**src/rtl/pipeline_hazard_ctrl_pkg.sv**
```systemverilog
// pipeline_hazard_ctrl_pkg: state encodings and default widths for the hazard controller
package pipeline_hazard_ctrl_pkg;
  localparam int HC_AWIDTH = 5;
  localparam int HC_CNT_WIDTH = 16;
  typedef enum logic [1:0] {
    HC_RUN        = 2'd0,
    HC_LOAD_STALL = 2'd1,
    HC_MD_WAIT    = 2'd2
  } hc_state_e;
endpackage

```
**src/rtl/pipeline_hazard_ctrl_if.sv**
```systemverilog
// pipeline_hazard_ctrl_if: decode/execute status in, pipeline-register controls out
interface pipeline_hazard_ctrl_if
  import pipeline_hazard_ctrl_pkg::*;
#(
  parameter int AWIDTH    = HC_AWIDTH,
  parameter int CNT_WIDTH = HC_CNT_WIDTH
);
  logic                 hc_i_id_ce;
  logic [AWIDTH-1:0]    hc_i_id_rs;
  logic [AWIDTH-1:0]    hc_i_id_rt;
  logic                 hc_i_id_uses_rt;
  logic                 hc_i_id_md_start;
  logic                 hc_i_id_hilo_rd;
  logic                 hc_i_ex_ce;
  logic                 hc_i_ex_mem_read;
  logic [AWIDTH-1:0]    hc_i_ex_rd;
  logic                 hc_i_ex_change_pc;
  logic                 hc_o_pc_stall;
  logic                 hc_o_ifid_stall;
  logic                 hc_o_ifid_flush;
  logic                 hc_o_idex_bubble;
  logic                 hc_o_md_busy;
  logic [1:0]           hc_o_state;
  logic [CNT_WIDTH-1:0] hc_o_stall_cnt;
  modport master (
    output hc_i_id_ce, hc_i_id_rs, hc_i_id_rt, hc_i_id_uses_rt, hc_i_id_md_start,
           hc_i_id_hilo_rd, hc_i_ex_ce, hc_i_ex_mem_read, hc_i_ex_rd, hc_i_ex_change_pc,
    input  hc_o_pc_stall, hc_o_ifid_stall, hc_o_ifid_flush, hc_o_idex_bubble,
           hc_o_md_busy, hc_o_state, hc_o_stall_cnt
  );
  modport slave (
    input  hc_i_id_ce, hc_i_id_rs, hc_i_id_rt, hc_i_id_uses_rt, hc_i_id_md_start,
           hc_i_id_hilo_rd, hc_i_ex_ce, hc_i_ex_mem_read, hc_i_ex_rd, hc_i_ex_change_pc,
    output hc_o_pc_stall, hc_o_ifid_stall, hc_o_ifid_flush, hc_o_idex_bubble,
           hc_o_md_busy, hc_o_state, hc_o_stall_cnt
  );
endinterface

```
**src/rtl/pipeline_hazard_ctrl_hazard_detect.sv**
```systemverilog
// hazard_detect: combinational load-use and MULT/DIV hazard compare
module hazard_detect #(
  parameter int AWIDTH = 5
) (
  input  logic              i_id_ce,
  input  logic [AWIDTH-1:0] i_id_rs,
  input  logic [AWIDTH-1:0] i_id_rt,
  input  logic              i_id_uses_rt,
  input  logic              i_id_md_start,
  input  logic              i_id_hilo_rd,
  input  logic              i_ex_ce,
  input  logic              i_ex_mem_read,
  input  logic [AWIDTH-1:0] i_ex_rd,
  input  logic              i_md_busy,
  output logic              o_luh,
  output logic              o_mdh
);
  assign o_luh = i_id_ce & i_ex_ce & i_ex_mem_read & (i_ex_rd != '0) &
                 ((i_ex_rd == i_id_rs) | (i_id_uses_rt & (i_ex_rd == i_id_rt)));
  assign o_mdh = i_md_busy & i_id_ce & (i_id_md_start | i_id_hilo_rd);
endmodule

```
**src/rtl/pipeline_hazard_ctrl.sv**
```systemverilog
// pipeline_hazard_ctrl: load-use stalls, branch flushes and MULT/DIV busy window around execute
module pipeline_hazard_ctrl
  import pipeline_hazard_ctrl_pkg::*;
#(
  parameter int AWIDTH         = HC_AWIDTH,
  parameter int LOAD_STALL_CYC = 1,
  parameter int MD_LATENCY     = 32,
  parameter int CNT_WIDTH      = HC_CNT_WIDTH
) (
  input  logic                 hc_i_clk,
  input  logic                 hc_i_rst,
  pipeline_hazard_ctrl_if.slave hc
);
  localparam int LW = $clog2(LOAD_STALL_CYC + 1);
  localparam int MW = $clog2(MD_LATENCY);
  hc_state_e            r_state, w_state_nxt;
  logic [LW-1:0]        r_ld_cnt, w_ld_nxt;
  logic [MW-1:0]        r_md_cnt, w_md_nxt;
  logic [CNT_WIDTH-1:0] r_stall_cnt;
  logic                 w_luh, w_mdh, w_cp, w_pend, w_stall, w_md_go, w_md_busy;
  assign w_md_busy = r_state == HC_MD_WAIT;
  hazard_detect #(.AWIDTH(AWIDTH)) u_hd (
    .i_id_ce      (hc.hc_i_id_ce),
    .i_id_rs      (hc.hc_i_id_rs),
    .i_id_rt      (hc.hc_i_id_rt),
    .i_id_uses_rt (hc.hc_i_id_uses_rt),
    .i_id_md_start(hc.hc_i_id_md_start),
    .i_id_hilo_rd (hc.hc_i_id_hilo_rd),
    .i_ex_ce      (hc.hc_i_ex_ce),
    .i_ex_mem_read(hc.hc_i_ex_mem_read),
    .i_ex_rd      (hc.hc_i_ex_rd),
    .i_md_busy    (w_md_busy),
    .o_luh        (w_luh),
    .o_mdh        (w_mdh)
  );
  // A non-zero load counter means stall cycles are still owed, in LOAD_STALL or alongside MD_WAIT
  always_comb begin
    w_cp        = hc.hc_i_ex_change_pc;
    w_pend      = r_ld_cnt != '0;
    w_stall     = !w_cp & (w_pend | w_mdh | w_luh);
    w_md_go     = (r_state == HC_RUN) & hc.hc_i_id_ce & hc.hc_i_id_md_start & !w_stall & !w_cp;
    w_ld_nxt    = w_cp ? '0 : w_pend ? r_ld_cnt - LW'(1) :
                  (w_luh & !w_mdh) ? LW'(LOAD_STALL_CYC - 1) : '0;
    w_md_nxt    = w_md_busy ? ((r_md_cnt != '0) ? r_md_cnt - MW'(1) : '0) :
                  w_md_go ? MW'(MD_LATENCY - 1) : '0;
    w_state_nxt = ((w_md_busy && r_md_cnt != '0) || w_md_go) ? HC_MD_WAIT :
                  (w_ld_nxt != '0) ? HC_LOAD_STALL : HC_RUN;
  end
  always_ff @(posedge hc_i_clk) begin
    if (hc_i_rst) begin
      r_state     <= HC_RUN;
      r_ld_cnt    <= '0;
      r_md_cnt    <= '0;
      r_stall_cnt <= '0;
    end else begin
      r_state     <= w_state_nxt;
      r_ld_cnt    <= w_ld_nxt;
      r_md_cnt    <= w_md_nxt;
      r_stall_cnt <= (w_stall && !(&r_stall_cnt)) ? r_stall_cnt + CNT_WIDTH'(1) : r_stall_cnt;
    end
  end
  assign hc.hc_o_pc_stall    = !hc_i_rst & w_stall;
  assign hc.hc_o_ifid_stall  = !hc_i_rst & w_stall;
  assign hc.hc_o_ifid_flush  = !hc_i_rst & w_cp;
  assign hc.hc_o_idex_bubble = !hc_i_rst & (w_stall | w_cp);
  assign hc.hc_o_md_busy     = !hc_i_rst & w_md_busy;
  assign hc.hc_o_state       = hc_i_rst ? HC_RUN : r_state;
  assign hc.hc_o_stall_cnt   = hc_i_rst ? '0 : r_stall_cnt;
endmodule

```
**src/flat_wrapper.sv**
```systemverilog
// flat-port wrapper written by rule: the top's interface ports become plain ports
module pipeline_hazard_ctrl_flat import pipeline_hazard_ctrl_pkg::*;
#(
  parameter int AWIDTH         = HC_AWIDTH,
  parameter int LOAD_STALL_CYC = 1,
  parameter int MD_LATENCY     = 32,
  parameter int CNT_WIDTH      = HC_CNT_WIDTH
)
  (hc_i_clk, hc_i_rst, hc_hc_i_id_ce, hc_hc_i_id_rs, hc_hc_i_id_rt, hc_hc_i_id_uses_rt, hc_hc_i_id_md_start, hc_hc_i_id_hilo_rd, hc_hc_i_ex_ce, hc_hc_i_ex_mem_read, hc_hc_i_ex_rd, hc_hc_i_ex_change_pc, hc_hc_o_pc_stall, hc_hc_o_ifid_stall, hc_hc_o_ifid_flush, hc_hc_o_idex_bubble, hc_hc_o_md_busy, hc_hc_o_state, hc_hc_o_stall_cnt);
  pipeline_hazard_ctrl_if #(.AWIDTH(AWIDTH), .CNT_WIDTH(CNT_WIDTH)) hc_i ();
  input  logic hc_i_clk;
  input  logic hc_i_rst;
  input wire logic [$bits(hc_i.hc_i_id_ce)-1:0] hc_hc_i_id_ce;
  input wire logic [$bits(hc_i.hc_i_id_rs)-1:0] hc_hc_i_id_rs;
  input wire logic [$bits(hc_i.hc_i_id_rt)-1:0] hc_hc_i_id_rt;
  input wire logic [$bits(hc_i.hc_i_id_uses_rt)-1:0] hc_hc_i_id_uses_rt;
  input wire logic [$bits(hc_i.hc_i_id_md_start)-1:0] hc_hc_i_id_md_start;
  input wire logic [$bits(hc_i.hc_i_id_hilo_rd)-1:0] hc_hc_i_id_hilo_rd;
  input wire logic [$bits(hc_i.hc_i_ex_ce)-1:0] hc_hc_i_ex_ce;
  input wire logic [$bits(hc_i.hc_i_ex_mem_read)-1:0] hc_hc_i_ex_mem_read;
  input wire logic [$bits(hc_i.hc_i_ex_rd)-1:0] hc_hc_i_ex_rd;
  input wire logic [$bits(hc_i.hc_i_ex_change_pc)-1:0] hc_hc_i_ex_change_pc;
  output wire logic [$bits(hc_i.hc_o_pc_stall)-1:0] hc_hc_o_pc_stall;
  output wire logic [$bits(hc_i.hc_o_ifid_stall)-1:0] hc_hc_o_ifid_stall;
  output wire logic [$bits(hc_i.hc_o_ifid_flush)-1:0] hc_hc_o_ifid_flush;
  output wire logic [$bits(hc_i.hc_o_idex_bubble)-1:0] hc_hc_o_idex_bubble;
  output wire logic [$bits(hc_i.hc_o_md_busy)-1:0] hc_hc_o_md_busy;
  output wire logic [$bits(hc_i.hc_o_state)-1:0] hc_hc_o_state;
  output wire logic [$bits(hc_i.hc_o_stall_cnt)-1:0] hc_hc_o_stall_cnt;
  assign hc_i.hc_i_id_ce = hc_hc_i_id_ce;
  assign hc_i.hc_i_id_rs = hc_hc_i_id_rs;
  assign hc_i.hc_i_id_rt = hc_hc_i_id_rt;
  assign hc_i.hc_i_id_uses_rt = hc_hc_i_id_uses_rt;
  assign hc_i.hc_i_id_md_start = hc_hc_i_id_md_start;
  assign hc_i.hc_i_id_hilo_rd = hc_hc_i_id_hilo_rd;
  assign hc_i.hc_i_ex_ce = hc_hc_i_ex_ce;
  assign hc_i.hc_i_ex_mem_read = hc_hc_i_ex_mem_read;
  assign hc_i.hc_i_ex_rd = hc_hc_i_ex_rd;
  assign hc_i.hc_i_ex_change_pc = hc_hc_i_ex_change_pc;
  assign hc_hc_o_pc_stall = hc_i.hc_o_pc_stall;
  assign hc_hc_o_ifid_stall = hc_i.hc_o_ifid_stall;
  assign hc_hc_o_ifid_flush = hc_i.hc_o_ifid_flush;
  assign hc_hc_o_idex_bubble = hc_i.hc_o_idex_bubble;
  assign hc_hc_o_md_busy = hc_i.hc_o_md_busy;
  assign hc_hc_o_state = hc_i.hc_o_state;
  assign hc_hc_o_stall_cnt = hc_i.hc_o_stall_cnt;
  pipeline_hazard_ctrl #(.AWIDTH(AWIDTH), .LOAD_STALL_CYC(LOAD_STALL_CYC), .MD_LATENCY(MD_LATENCY), .CNT_WIDTH(CNT_WIDTH)) u_core (.hc_i_clk(hc_i_clk), .hc_i_rst(hc_i_rst), .hc(hc_i));
endmodule
```
**config.mk**
```make
export PLATFORM = ihp-sg13g2
export DESIGN_NAME = pipeline_hazard_ctrl_flat
export DESIGN_NICKNAME = d
export VERILOG_FILES = /design/src/rtl/pipeline_hazard_ctrl_pkg.sv /design/src/rtl/pipeline_hazard_ctrl_if.sv /design/src/rtl/pipeline_hazard_ctrl_hazard_detect.sv /design/src/rtl/pipeline_hazard_ctrl.sv /design/src/flat_wrapper.sv
export SDC_FILE = /design/constraint.sdc
export NUM_CORES = 1
export LEC_CHECK = 0
export BUFFER_PORTS_ARGS = -buffer_cell sg13g2_buf_2
export CAP_MARGIN = 0
export CORE_ASPECT_RATIO = 0.8
export CORE_MARGIN = 35
export CORE_UTILIZATION = 45
export DETAILED_ROUTE_END_ITERATION = 16
export PLACE_DENSITY = 0.79
export SYNTH_ARGS = -nofsm -noshare
export SYNTH_HDL_FRONTEND = slang
export SYNTH_HIERARCHICAL = 1
export SYNTH_SLANG_ARGS = --single-unit
```
**constraint.sdc**
```tcl
create_clock -name hc_i_clk -period 1.9 [get_ports hc_i_clk]
set_input_delay 0.38 -clock hc_i_clk [delete_from_list [all_inputs] [get_ports hc_i_clk]]
set_output_delay 0.38 -clock hc_i_clk [all_outputs]
set_load 0.05 [all_outputs]
```
---- Word-level counts from Yosys, hierarchy flattened ----
Cells that the tools add are included.
storage, ports and cells
  output and inout port bits .............. 23
  logic and storage cells ................. 53
  bits in registers ....................... 24
operators by class
  bitwise logic cells ..................... 21
  add/sub/neg operators ................... 3
  eq/ne operators ......................... 3
  muxes and demuxes ....................... 9
  reduce and logical (&&, ||, !) cells .... 12
operator list
  operator               count
  $add 16x1->16 const B  1
  $and 1x1->1            16
  $mux 16                1
  $reduce_and 16->1      1
  $mux 5                 3
  $eq 5x5->1             2
  $reduce_bool 5->1      2
  $or 1x1->1             5
  $sub 5x1->5 const B    1
  $logic_not 1->1        4
  $mux 2                 2
  $mux 1                 3
  $eq 2x2->1 const B     1
  $logic_and 1x1->1      2
  $logic_not 2->1        1
  $reduce_or 2->1        1
  $logic_or 1x1->1       1
  $sub 1x1->1 const B    1

---- Longest topological paths before layout ----
Gate-level depths: netlist (run 1).
  depth after elaboration ................. 11
  depth in mapped cells ................... 8
  gate-level depth less buffers ........... 8

---- Cells and area by module ----
The synthesis (run 1) kept the hierarchy.
by module, submodules not included
  module                cells each  instances  area an instance (um2)
  pipeline_hazard_ctrl  151         1          2291.6
  hazard_detect         20          1          255.8

---- Worst setup path before layout (run 1) ----
OpenSTA, ideal clock, no wires.
  path kind ............................... in2out
  from .................................... input hc_hc_i_ex_rd[4]
  to ...................................... output hc_hc_o_pc_stall
  setup slack ............................. -0.235 ns
  path buffers ............................ 1
  data required time ...................... 1.520 ns
  arrival time ............................ 1.755 ns
  cell stages on the path ................. 7
  cells stage by stage .................... xor2_1 > nor4_2 > nand3_1 > a21oi_1 > nor2_1 > nor3_1 > buf_1
between the ends
  word-level cells in the longest chain between the ends .. 7
  elaborated cells between the ends (all ways) .. 10
  classes of those cells .................. 2 x eq/ne; 7 x bitwise; 1 x reduce/logical
ends and longest elaborated chain
  item                    line                                      source
  from (decl)             flat_wrapper.sv:21                        input wire logic [$bits(hc_i.hc_i_ex_rd)-1:0] hc_hc_i_ex_rd;
  $eq 5x5->1              pipeline_hazard_ctrl_hazard_detect.sv:19  ((i_ex_rd == i_id_rs) | (i_id_uses_rt & (i_ex_rd == i_id_rt)));
  $and 1x1->1             pipeline_hazard_ctrl_hazard_detect.sv:19
  $or 1x1->1              pipeline_hazard_ctrl_hazard_detect.sv:19
  $and 1x1->1 (*)         pipeline_hazard_ctrl_hazard_detect.sv:18  assign o_luh = i_id_ce & i_ex_ce & i_ex_mem_read & (i_ex_rd != '0) &
  named net u_core.w_luh  pipeline_hazard_ctrl.sv:20                logic w_luh, w_mdh, w_cp, w_pend, w_stall, w_md_go, w_md_busy;
  $or 1x1->1 (*)          pipeline_hazard_ctrl.sv:40                w_stall = !w_cp & (w_pend | w_mdh | w_luh);
  $and 1x1->1 (*)         pipeline_hazard_ctrl.sv:40
  $and 1x1->1 (*)         --
  to (decl)               flat_wrapper.sv:23                        output wire logic [$bits(hc_i.hc_o_pc_stall)-1:0] hc_hc_o_pc_stall;
Mark *: on every way through the listed nets, which the timed path passes. The rest lies on a longest branch.

---- Worst setup path after layout (run 1) ----
  from .................................... input hc_hc_i_ex_rd[2]
  to ...................................... output hc_hc_o_pc_stall
between the ends
  word-level cells in the longest chain between the ends .. 7
  elaborated cells between the ends (all ways) .. 10
  classes of those cells .................. 2 x eq/ne; 7 x bitwise; 1 x reduce/logical
ends and longest elaborated chain
  item                    line                                      source
  $eq 5x5->1              pipeline_hazard_ctrl_hazard_detect.sv:19
  $and 1x1->1             pipeline_hazard_ctrl_hazard_detect.sv:19
  $or 1x1->1              pipeline_hazard_ctrl_hazard_detect.sv:19
  $and 1x1->1 (*)         pipeline_hazard_ctrl_hazard_detect.sv:18
  named net u_core.w_luh  pipeline_hazard_ctrl.sv:20
  $or 1x1->1 (*)          pipeline_hazard_ctrl.sv:40
  $and 1x1->1 (*)         pipeline_hazard_ctrl.sv:40
  $and 1x1->1 (*)         pipeline_hazard_ctrl.sv:62                assign hc.hc_o_pc_stall = !hc_i_rst & w_stall;
Marked as above.

==> impl_metrics.env, run 1 <==
export IMPL_run_status="completed"
export IMPL_worst_setup_path_type="in2out"
export IMPL_critPathCaptureType="output port"
export IMPL_grt_overflow=0
export IMPL_antenna_found_initial=0
export IMPL_dp_slack_ns=0.0997
export IMPL_finalSetupTns_ns=0
export IMPL_cp_slowest_cell="buf_2"
export IMPL_fin_worst_skew_ns=0.00656
export IMPL_crit_path_max_fanout=4
export IMPL_dr_wl_metal4_um=74
export IMPL_synthSimpleGateAreaFrac_pct=33.4
export IMPL_cts_setup_buffers=0
export IMPL_reg2reg_slack_ns=0.63
export IMPL_rsz0062_at_grt="yes"
export IMPL_rr_startpoint="u_core/r_stall_cnt[14]"
export IMPL_worst_ir_drop_vdd_mv=1.98
export IMPL_yosysTopAreaCellShare_pct=42.3
export IMPL_dr_pass1_iters=4
export IMPL_slew_viol_final=0
export IMPL_synth_seq_cells=22
export IMPL_synth_compound_area_share_pct=8.90
export IMPL_io_pins=47
export IMPL_fill_cells=311
export IMPL_path_depth=9
export IMPL_postCtsHoldBufs=0
export IMPL_crit_start="hc_hc_i_ex_rd[2]"
export IMPL_worst_setup_path_start_kind="primary input"
export IMPL_rr_worst_depth=4
export IMPL_drcViolationCount=0
export IMPL_dpl_hpwl_um=5050
export IMPL_min_path_type="reg2reg"
export IMPL_ys_warn_count=5
export IMPL_r2r_end="u_core/r_stall_cnt[6]"
export IMPL_ys_seq_area_share_pct=42.3
export IMPL_synth_cell_type_count=27
export IMPL_post_route_min_period_ns=1.80
export IMPL_endpoint="hc_hc_o_pc_stall"
export IMPL_area_growth_pct=27.1
export IMPL_grt_pass1_wl_um=8900
export IMPL_critPathRequiredTime_ns=1.52
export IMPL_htreeDepth=2
export IMPL_drt_metal2_wl_um=2510
export IMPL_placedCellCount=242
export IMPL_cts_repair_resized=0
export IMPL_fin_nets=273
export IMPL_fmax_mhz=555
export IMPL_coreArea_um2=5400
export IMPL_multi_input_area_um2=1370
export IMPL_worstMarginPinSlew_ns=0.357
export IMPL_synth_xor_area_share_pct=6.84
export IMPL_fp_row_count=17
export IMPL_die_w_um=154
export IMPL_worst_path_dominant_cell_family="simple AND/OR/NAND/NOR gates"
export IMPL_maxSlewHeadroom_pct=85.8
export IMPL_finalHoldViolations=0
export IMPL_gp_congestion=0.596
export IMPL_yosys_top_cells_area="dfrbpq_1 (42%), a21oi_1 (5.7%), nor2_1 (5.7%), nor2b_1 (5.0%), nor3_1 (5.0%)"
export IMPL_avgSynthCellArea_um2=14.9
export IMPL_cts_buffer_depth=2
export IMPL_gr_usage_all_layers_pct=3.74
export IMPL_drive_gt1_share_pct=22.1
export IMPL_vias=1349
export IMPL_finalNonFillerCells=249
export IMPL_n_antenna_cell=0
export IMPL_clk_latency_ns=0.19
export IMPL_critPathMaxStageDelay_ns=0.18
export IMPL_path_cells="buf_2, xor2_1, nor4_2, nand3_1, a21oi_1, nor2_1, buf_1, nor3_2, buf_2"
export IMPL_wire_per_inst_um=23.7
export IMPL_cts_tree="done"
export IMPL_power_density_nw_per_um2=283
export IMPL_ant_nets=0
export IMPL_grt_max_degree=9
export IMPL_drv_cap=0
export IMPL_synth_largest_area_cell="dfrbpq_1"
export IMPL_timing_final_crit_share_pct=94.9
export IMPL_synth_comb_area_leader="simple AND/OR/NAND/NOR gates"
export IMPL_synthesis_area_um2=2550
export IMPL_cts_inserted_buffers=5
export IMPL_seqCellArea_um2=1080
export IMPL_worst_path_buf_inv=3
export IMPL_tap_cells=0
export IMPL_cts_sinks=22
export IMPL_drt_iter0_drc=53
export IMPL_layout_setup_ws_ns=0.0973
export IMPL_initial_utilization_pct=47.2
export IMPL_dpl_instance_area_um2=3150
export IMPL_vias_per_cell=5.42
export IMPL_fin_area_um2=3240
export IMPL_cts_root_buf="buf_4"
export IMPL_route_metal3_wl_um=3330
export IMPL_p_leak_nw=147
export IMPL_setup_viol=0
export IMPL_wirelength_um=5910
export IMPL_arrival_ns=1.42
export IMPL_drv_fanout=0
export IMPL_portBuffers=45
export IMPL_path_common_cell="buf_2"
export IMPL_fp_dieH_um=137
export IMPL_fp_dieArea_um2=21200
export IMPL_clk_pin_slew_ns=0.05
export IMPL_muxShareOfSynthArea_pct=4.27
export IMPL_grt_pass1_vias=1427
export IMPL_netlist_instances=171
[sequential cells by signal (all words and copies together) (netlist names)]
name / count
u_core/r_stall_cnt: 16
u_core/r_state: 1
u_core/r_md_cnt: 5
[layout make-up]
type                       count  share of cell area [%]
clock buffer                   5                    2.24
clock inverter                 2                   0.336
inverter                       8                    1.35
multi-input combinational    132                    42.3
sequential                    22                    33.3
tie                           23                    5.16
timing repair buffer          57                    15.4
[stage by stage]
stage / util [%] / hold slack, ns / power (W)
global route: 60.0 / 0.339 / 0.000947
floorplan: - / 0.281 / 0.000686
finish: 60.0 / 0.320 / 0.000916
detailed placement: 58.4 / 0.296 / 0.000717
CTS: 60.0 / 0.310 / 0.000924
global placement: 58.4 / 0.299 / 0.000716
[cells in the mapped netlist]
cell and number:
and3_1 1, a21oi_1 16, nand3_1 7, nor4_2 2
and4_1 3, nor2_1 20, nand4_1 5, or3_1 1
dfrbpq_1 22, buf_1 7, nand3b_1 1, nor3_1 14
or4_1 2, nor2_2 1, nor2b_1 14, inv_1 8
mux2_1 6, nand2_1 3, nand2b_1 1, tielo 1
or2_1 2, xnor2_1 4, nor4_1 6, and2_1 6
o21ai_1 9, tiehi 1, xor2_1 8
[logic make-up (layout without fill, tap and decap cells)]
group	Yosys count	after routing
buf+inv	15	72
flops	22	22
other cells	2	23
mux	6	6
xor+xnor	12	12
simple gates	89	89
compound gates	25	25
[report_power, final]
group	internal [W]	switching, W	total (W)
registers	0.000630	0.00000258	0.000633
clock network	0.000100	0.000105	0.000206
logic	0.0000321	0.0000448	0.0000770
total	0.000763	0.000153	0.000916
[placed cells by master (no fill, tap or decap), types with 7 or more instances in the layout]
master and n:
a21oi_1 16, buf_1 11, buf_2 46, dfrbpq_1 22, inv_1 10, nand3_1 7, nor2_1 20, nor2b_1 14
nor3_1 13, o21ai_1 9, tiehi 22, xor2_1 8
[worst min-delay path, cell delays in order, from the launching register on]
cell      delay [ns]
dfrbpq_1        0.20
a21oi_1         0.05
nor3_1          0.03
[routing by layer]
metal	vias up	global-route usage [%]	share of wire [%]
Metal1	748	-	-
Metal2	588	6.90	42
Metal3	13	7.90	56
Metal4	0	0	1.3
Metal5	-	0	0
[worst min path at each step]
stage,from,to,slack (ns),cells past startpoint
detailed placement,u_core/r_stall_cnt[9],u_core/r_stall_cnt[9],0.30,2
CTS,u_core/r_stall_cnt[9],u_core/r_stall_cnt[9],0.31,2
finish,u_core/r_stall_cnt[9],u_core/r_stall_cnt[9],0.32,2
global placement,u_core/r_stall_cnt[9],u_core/r_stall_cnt[9],0.30,2
floorplan,u_core/r_stall_cnt[9],u_core/r_stall_cnt[9],0.28,2
global route,u_core/r_stall_cnt[9],u_core/r_stall_cnt[9],0.34,2
No activity file was read; power rests on OpenSTA's default activity.
==> inputs of run 2 (changes only) <==
--- a/config.mk
+++ b/config.mk
@@ -12,6 +12,7 @@
 export CORE_UTILIZATION = 45
 export DETAILED_ROUTE_END_ITERATION = 16
 export PLACE_DENSITY = 0.79
+export SETUP_SLACK_MARGIN = 0.4
 export SYNTH_ARGS = -nofsm -noshare
 export SYNTH_HDL_FRONTEND = slang
 export SYNTH_HIERARCHICAL = 1
==> run 2 against run 1 <==
Effect of this change:
- fmax rose by 10%
- largest cell class unchanged
- critical path type unchanged
- die area unchanged
- non-clock buffer count up 4
- routed wire length is 8.9% higher
- combinational power increased by 21%
- critical endpoint unchanged
- count of clock-buffer cells in the layout did not move
==> impl_metrics.env, run 2 (synthesis results as in run 1) <==
export IMPL_cts_tree="done"
export IMPL_worst_setup_path_start_kind="primary input"
export IMPL_worst_setup_path_type="in2out"
export IMPL_antenna_found_initial=0
export IMPL_die_w_um=154
export IMPL_final_cell_mix="buf_2 (37), dfrbpq_1 (22), tiehi (22)"
export IMPL_drt_metal2_wl_um=3190
export IMPL_clk_pin_slew_ns=0.05
export IMPL_power_density_nw_per_um2=263
export IMPL_n_antenna_cell=0
export IMPL_route_metal3_wl_um=3170
export IMPL_min_path_type="reg2reg"
export IMPL_area_growth_pct=39.2
export IMPL_drt_iter0_drc=27
export IMPL_setup_viol=0
export IMPL_arrival_ns=1.26
export IMPL_rsz0062_at_grt="yes"
export IMPL_critPathRequiredTime_ns=1.52
export IMPL_crit_start="hc_hc_i_id_rt[4]"
export IMPL_hold_path_startpoint="u_core/r_stall_cnt[9]"
export IMPL_fp_row_count=17
export IMPL_finalSetupTns_ns=0
export IMPL_grt_overflow=0
export IMPL_clk_latency_ns=0.19
export IMPL_worstMarginPinSlew_ns=0.443
export IMPL_tap_cells=0
export IMPL_fin_nets=277
export IMPL_htreeDepth=2
export IMPL_finalNonFillerCells=253
export IMPL_largestRegisters="u_core/r_stall_cnt: 16 flops, u_core/r_md_cnt: 5 flops, u_core/r_state: 1 flops"
export IMPL_post_route_min_period_ns=1.64
export IMPL_portBuffers=45
export IMPL_finalHoldViolations=0
export IMPL_drive_gt1_share_pct=31.6
export IMPL_fill_cells=284
export IMPL_critPathCaptureType="output port"
export IMPL_fp_dieH_um=137
export IMPL_cts_root_buf="buf_4"
export IMPL_gp_congestion=0.568
export IMPL_ant_nets=0
export IMPL_p_leak_nw=135
export IMPL_worst_ir_drop_vdd_mv=2.22
export IMPL_grt_pass1_wl_um=9490
export IMPL_slew_viol_final=0
export IMPL_largest_reg_flops=16
export IMPL_dr_wl_metal4_um=70
export IMPL_gr_usage_all_layers_pct=4.00
export IMPL_timing_final_crit_share_pct=86.3
export IMPL_cts_inserted_buffers=5
export IMPL_drv_fanout=0
export IMPL_rr_startpoint="u_core/r_stall_cnt[14]"
export IMPL_fp_dieArea_um2=21200
export IMPL_grt_pass1_vias=1432
export IMPL_initial_utilization_pct=47.2
export IMPL_dr_pass1_iters=4
export IMPL_coreArea_um2=5400
export IMPL_io_pins=47
export IMPL_vias=1398
export IMPL_drcViolationCount=0
export IMPL_run_status="completed"
export IMPL_cts_sinks=22
export IMPL_vias_per_cell=5.53
export IMPL_cts_buffer_depth=2
export IMPL_fin_worst_skew_ns=0.00476
export IMPL_seqCellArea_um2=1080
export IMPL_final_common_cell="buf_2"
export IMPL_grt_max_degree=9
export IMPL_placedCellCount=237
export IMPL_postCtsHoldBufs=0
export IMPL_fmax_mhz=610
export IMPL_multi_input_area_um2=1490
export IMPL_crit_path_max_fanout=2
export IMPL_wirelength_um=6430
export IMPL_wire_per_inst_um=25.4
export IMPL_dpl_hpwl_um=5280
export IMPL_maxSlewHeadroom_pct=82.3
export IMPL_drv_cap=0
export IMPL_top_register="u_core/r_stall_cnt"
==> run 2: changes by cell type in the layout (fill, tap and decap cells not counted), sizes merged <==
| cell | delta |
|---|---|
| buf | +4 |
==> run 2: critical path: stages <==
cell and delay [ns]:
buf_8 0.06, xor2_1 0.10, nor4_2 0.15, nand3_1 0.12, a21oi_2 0.09, nor2_2 0.05
nor3_2 0.17, buf_8 0.14
==> run 2: stage by stage <==
stage / worst slack, ns / utilization, % / cell area, um2 / hold WS, ns / power, W
6_report: 0.261 / 65.7 / 3550 / 0.322 / 0.000932
5_1_grt: 0.181 / 65.7 / 3550 / 0.339 / 0.000961
4_1_cts: 0.242 / 64.4 / 3470 / 0.324 / 0.000931
3_5_place_dp: 0.160 / 59.5 / 3210 / 0.312 / 0.000720
3_3_place_gp: 0.195 / 59.5 / 3210 / 0.298 / 0.000718
2_1_floorplan: 0.133 / - / 2810 / 0.281 / 0.000688
==> run 2: final timing paths <==
path                                               to  slack (ns)  cells past startpoint
worst max-delay path                 hc_hc_o_pc_stall        0.26                      8
worst min-delay path            u_core/r_stall_cnt[9]        0.32                      2
worst max register to register  u_core/r_stall_cnt[1]        0.51                      4
worst min register to register  u_core/r_stall_cnt[9]        0.32                      2
==> run 2: per-layer routing <==
| layer | part of all wire (%) | global-route usage [%] | up-vias |
|---|---|---|---|
| Metal1 | - | - | 757 |
| Metal2 | 50 | 8.87 | 626 |
| Metal3 | 49 | 7.25 | 15 |
| Metal4 | 1.1 | 0 | 0 |
| Metal5 | 0 | 0 | - |
==> run 2: where the power goes <==
group,switching (W),internal (W)
combinational,0.0000485,0.0000443
clock,0.000106,0.000100
sequential,0.00000266,0.000630
total,0.000157,0.000775
==> run 2: final cells by class <==
type / count / area share [%]
multi-input cells: 132 / 42.0
flip-flops and latches: 22 / 30.4
repair buffers: 61 / 19.3
tie cells: 23 / 4.71
clock buffers: 5 / 2.05
inverters: 8 / 1.23
clock inverters: 2 / 0.307
==> run 2: repair_timing <==
item | CTS | global route
resized for setup | 14 | 3
endpoints found under the setup margin | 10 | 24
pin swaps | 10 | 9
setup buffers | 6 | 3
==> inputs of run 3 (changes only) <==
--- a/config.mk
+++ b/config.mk
@@ -7,7 +7,6 @@
 export LEC_CHECK = 0
 export BUFFER_PORTS_ARGS = -buffer_cell sg13g2_buf_2
 export CAP_MARGIN = 0
-export CORE_ASPECT_RATIO = 0.8
 export CORE_MARGIN = 35
 export CORE_UTILIZATION = 45
 export DETAILED_ROUTE_END_ITERATION = 16
==> run 3 against run 2 <==
Effect of this change:
- count of clock-buffer cells in the layout stayed put
- combinational power is 2% lower
- non-clock buffer count is 5 higher
- register-to-register slack worse by 0.04 ns
- critical path depth stayed put
- sequential share of layout area is 0.077 points lower
- largest power group unchanged
- via count is 0.93% higher
- total power is 0.64% lower
- worst setup slack better by 0.0012 ns
- clock power is 2% lower
- worst hold slack worse by 0.0047 ns
- core utilization is 0.41 points higher
==> impl_metrics.env, run 3 (synthesis results as in run 1) <==
export IMPL_run_status="completed"
export IMPL_whs_ns=0.317
export IMPL_rr_startpoint="u_core/r_stall_cnt[14]"
export IMPL_finalSetupTns_ns=0
export IMPL_hold_path_startpoint="u_core/r_md_cnt[4]"
export IMPL_fmax_mhz=610
export IMPL_largest_reg_flops=16
export IMPL_postCtsHoldBufs=0
export IMPL_largestRegisters="u_core/r_stall_cnt: 16 flops, u_core/r_md_cnt: 5 flops, u_core/r_state: 1 flops"
export IMPL_grt_overflow=0
export IMPL_clk_latency_ns=0.19
export IMPL_drive_gt1_share_pct=31.8
export IMPL_vias=1411
export IMPL_dpl_instance_area_um2=3220
export IMPL_arrival_ns=1.26
export IMPL_wirelength_um=6370
export IMPL_min_path_cells=2
export IMPL_reg2reg_slack_ns=0.47
export IMPL_ant_nets=0
export IMPL_min_path_type="reg2reg"
export IMPL_cts_inserted_buffers=5
export IMPL_worstMarginPinSlew_ns=0.519
export IMPL_cts_sinks=22
export IMPL_busiest_layer="Metal2"
export IMPL_fin_worst_skew_ns=0.00143
export IMPL_setup_viol=0
export IMPL_fin_nets=282
export IMPL_fin_area_um2=3560
export IMPL_grtUsagemetal4_pct=0
export IMPL_post_route_min_period_ns=1.64
export IMPL_drv_cap=0
export IMPL_wire_per_inst_um=24.7
export IMPL_htreeDepth=2
export IMPL_drv_fanout=0
export IMPL_crit_path_max_fanout=3
export IMPL_rsz0062_at_grt="yes"
export IMPL_worst_setup_path_type="in2out"
export IMPL_io_pins=47
export IMPL_final_common_cell="buf_2"
export IMPL_grtUsagemetal3_pct=6.92
export IMPL_power_density_nw_per_um2=260
export IMPL_gr_usage_all_layers_pct=4.00
export IMPL_drt_iter0_drc=34
export IMPL_layout_setup_ws_ns=0.262
export IMPL_coreArea_um2=5380
export IMPL_worst_ir_drop_vdd_mv=3.27
export IMPL_n_antenna_cell=0
export IMPL_slew_viol_final=0
export IMPL_fill_cells=282
export IMPL_p_leak_nw=133
export IMPL_antenna_found_initial=0
export IMPL_die_w_um=145
export IMPL_cts_root_buf="buf_4"
export IMPL_cts_tree="done"
export IMPL_maxSlewHeadroom_pct=79.3
export IMPL_finalHoldViolations=0
export IMPL_grt_max_degree=9
export IMPL_grt_pass1_wl_um=9350
export IMPL_critPathRequiredTime_ns=1.52
export IMPL_final_cell_mix="buf_2 (42), dfrbpq_1 (22), tiehi (22)"
export IMPL_timing_final_crit_share_pct=86.2
export IMPL_r2r_end="u_core/r_stall_cnt[1]"
export IMPL_portBuffers=45
export IMPL_fp_dieArea_um2=21100
export IMPL_rr_worst_depth=4
export IMPL_grt_util_metal2_pct=9.30
export IMPL_cts_buffer_depth=2
export IMPL_critPathCaptureType="output port"
export IMPL_dp_slack_ns=0.159
export IMPL_initial_utilization_pct=47.4
export IMPL_clk_pin_slew_ns=0.04
export IMPL_worst_setup_path_start_kind="primary input"
export IMPL_dpl_hpwl_um=5080
export IMPL_fp_row_count=19
export IMPL_hold_end="u_core/r_md_cnt[4]"
export IMPL_grt_pass1_vias=1435
export IMPL_top_register="u_core/r_stall_cnt"
export IMPL_vias_per_cell=5.47
export IMPL_tap_cells=0
export IMPL_gp_congestion=0.556
export IMPL_drcViolationCount=0
export IMPL_dr_pass1_iters=4
export IMPL_area_growth_pct=39.6
export IMPL_fp_dieH_um=145
[run 3: how the worst max path moves through the flow]
stage | to | cells after the start | start
5_1_grt | hc_hc_o_ifid_stall | 8 | hc_hc_i_id_rt[3]
3_3_place_gp | u_core/r_stall_cnt[8] | 9 | hc_hc_i_ex_rd[4]
2_1_floorplan | hc_hc_o_pc_stall | 7 | hc_hc_i_ex_rd[4]
3_5_place_dp | u_core/r_stall_cnt[8] | 9 | hc_hc_i_ex_rd[4]
4_1_cts | hc_hc_o_pc_stall | 8 | hc_hc_i_id_rt[3]
6_report | hc_hc_o_ifid_stall | 8 | hc_hc_i_ex_rd[4]
[run 3: through the flow]
step	power (W)	cells	util (%)
floorplan	0.000688	192	-
global placement	0.000717	238	59.8
detailed placement	0.000718	238	59.8
CTS	0.000929	254	64.5
global route	0.000960	258	66.1
finish	0.000926	258	66.1
[run 3: layout make-up]
cell class / count / area (um2) / share of cell area [%]
multi-input combinational: 132 / 1500 / 42.0
sequential: 22 / 1080 / 30.3
timing repair buffer: 66 / 689 / 19.4
tie: 23 / 167 / 4.69
clock buffer: 5 / 72.6 / 2.04
inverter: 8 / 43.5 / 1.22
clock inverter: 2 / 10.9 / 0.306
[run 3: metal layers]
layer   up-vias  wire [um]
Metal3       19       3070
Metal2      626       3200
Metal5        -          0
Metal4        0         94
Metal1      766          -
[run 3: worst max-delay path, cell delays in order]
cell and delay, ns:
buf_2 0.08, xor2_1 0.11, nor4_2 0.12, nand3_1 0.11, a21oi_2 0.10, nor2_2 0.06, nor3_2 0.16, buf_8 0.14
[run 3: report_power, final]
group	internal [W]	switching, W
Sequential	0.000631	0.00000277
Combinational	0.0000425	0.0000486
Clock	0.000100	0.000102
[run 3: timing repair]
item                                    4_1_cts  5_1_grt
pin swaps                                    13       12
cloned                                        0        0
setup buffers                                 9        4
resized for setup                            11        6
endpoints found under the setup margin        6       23
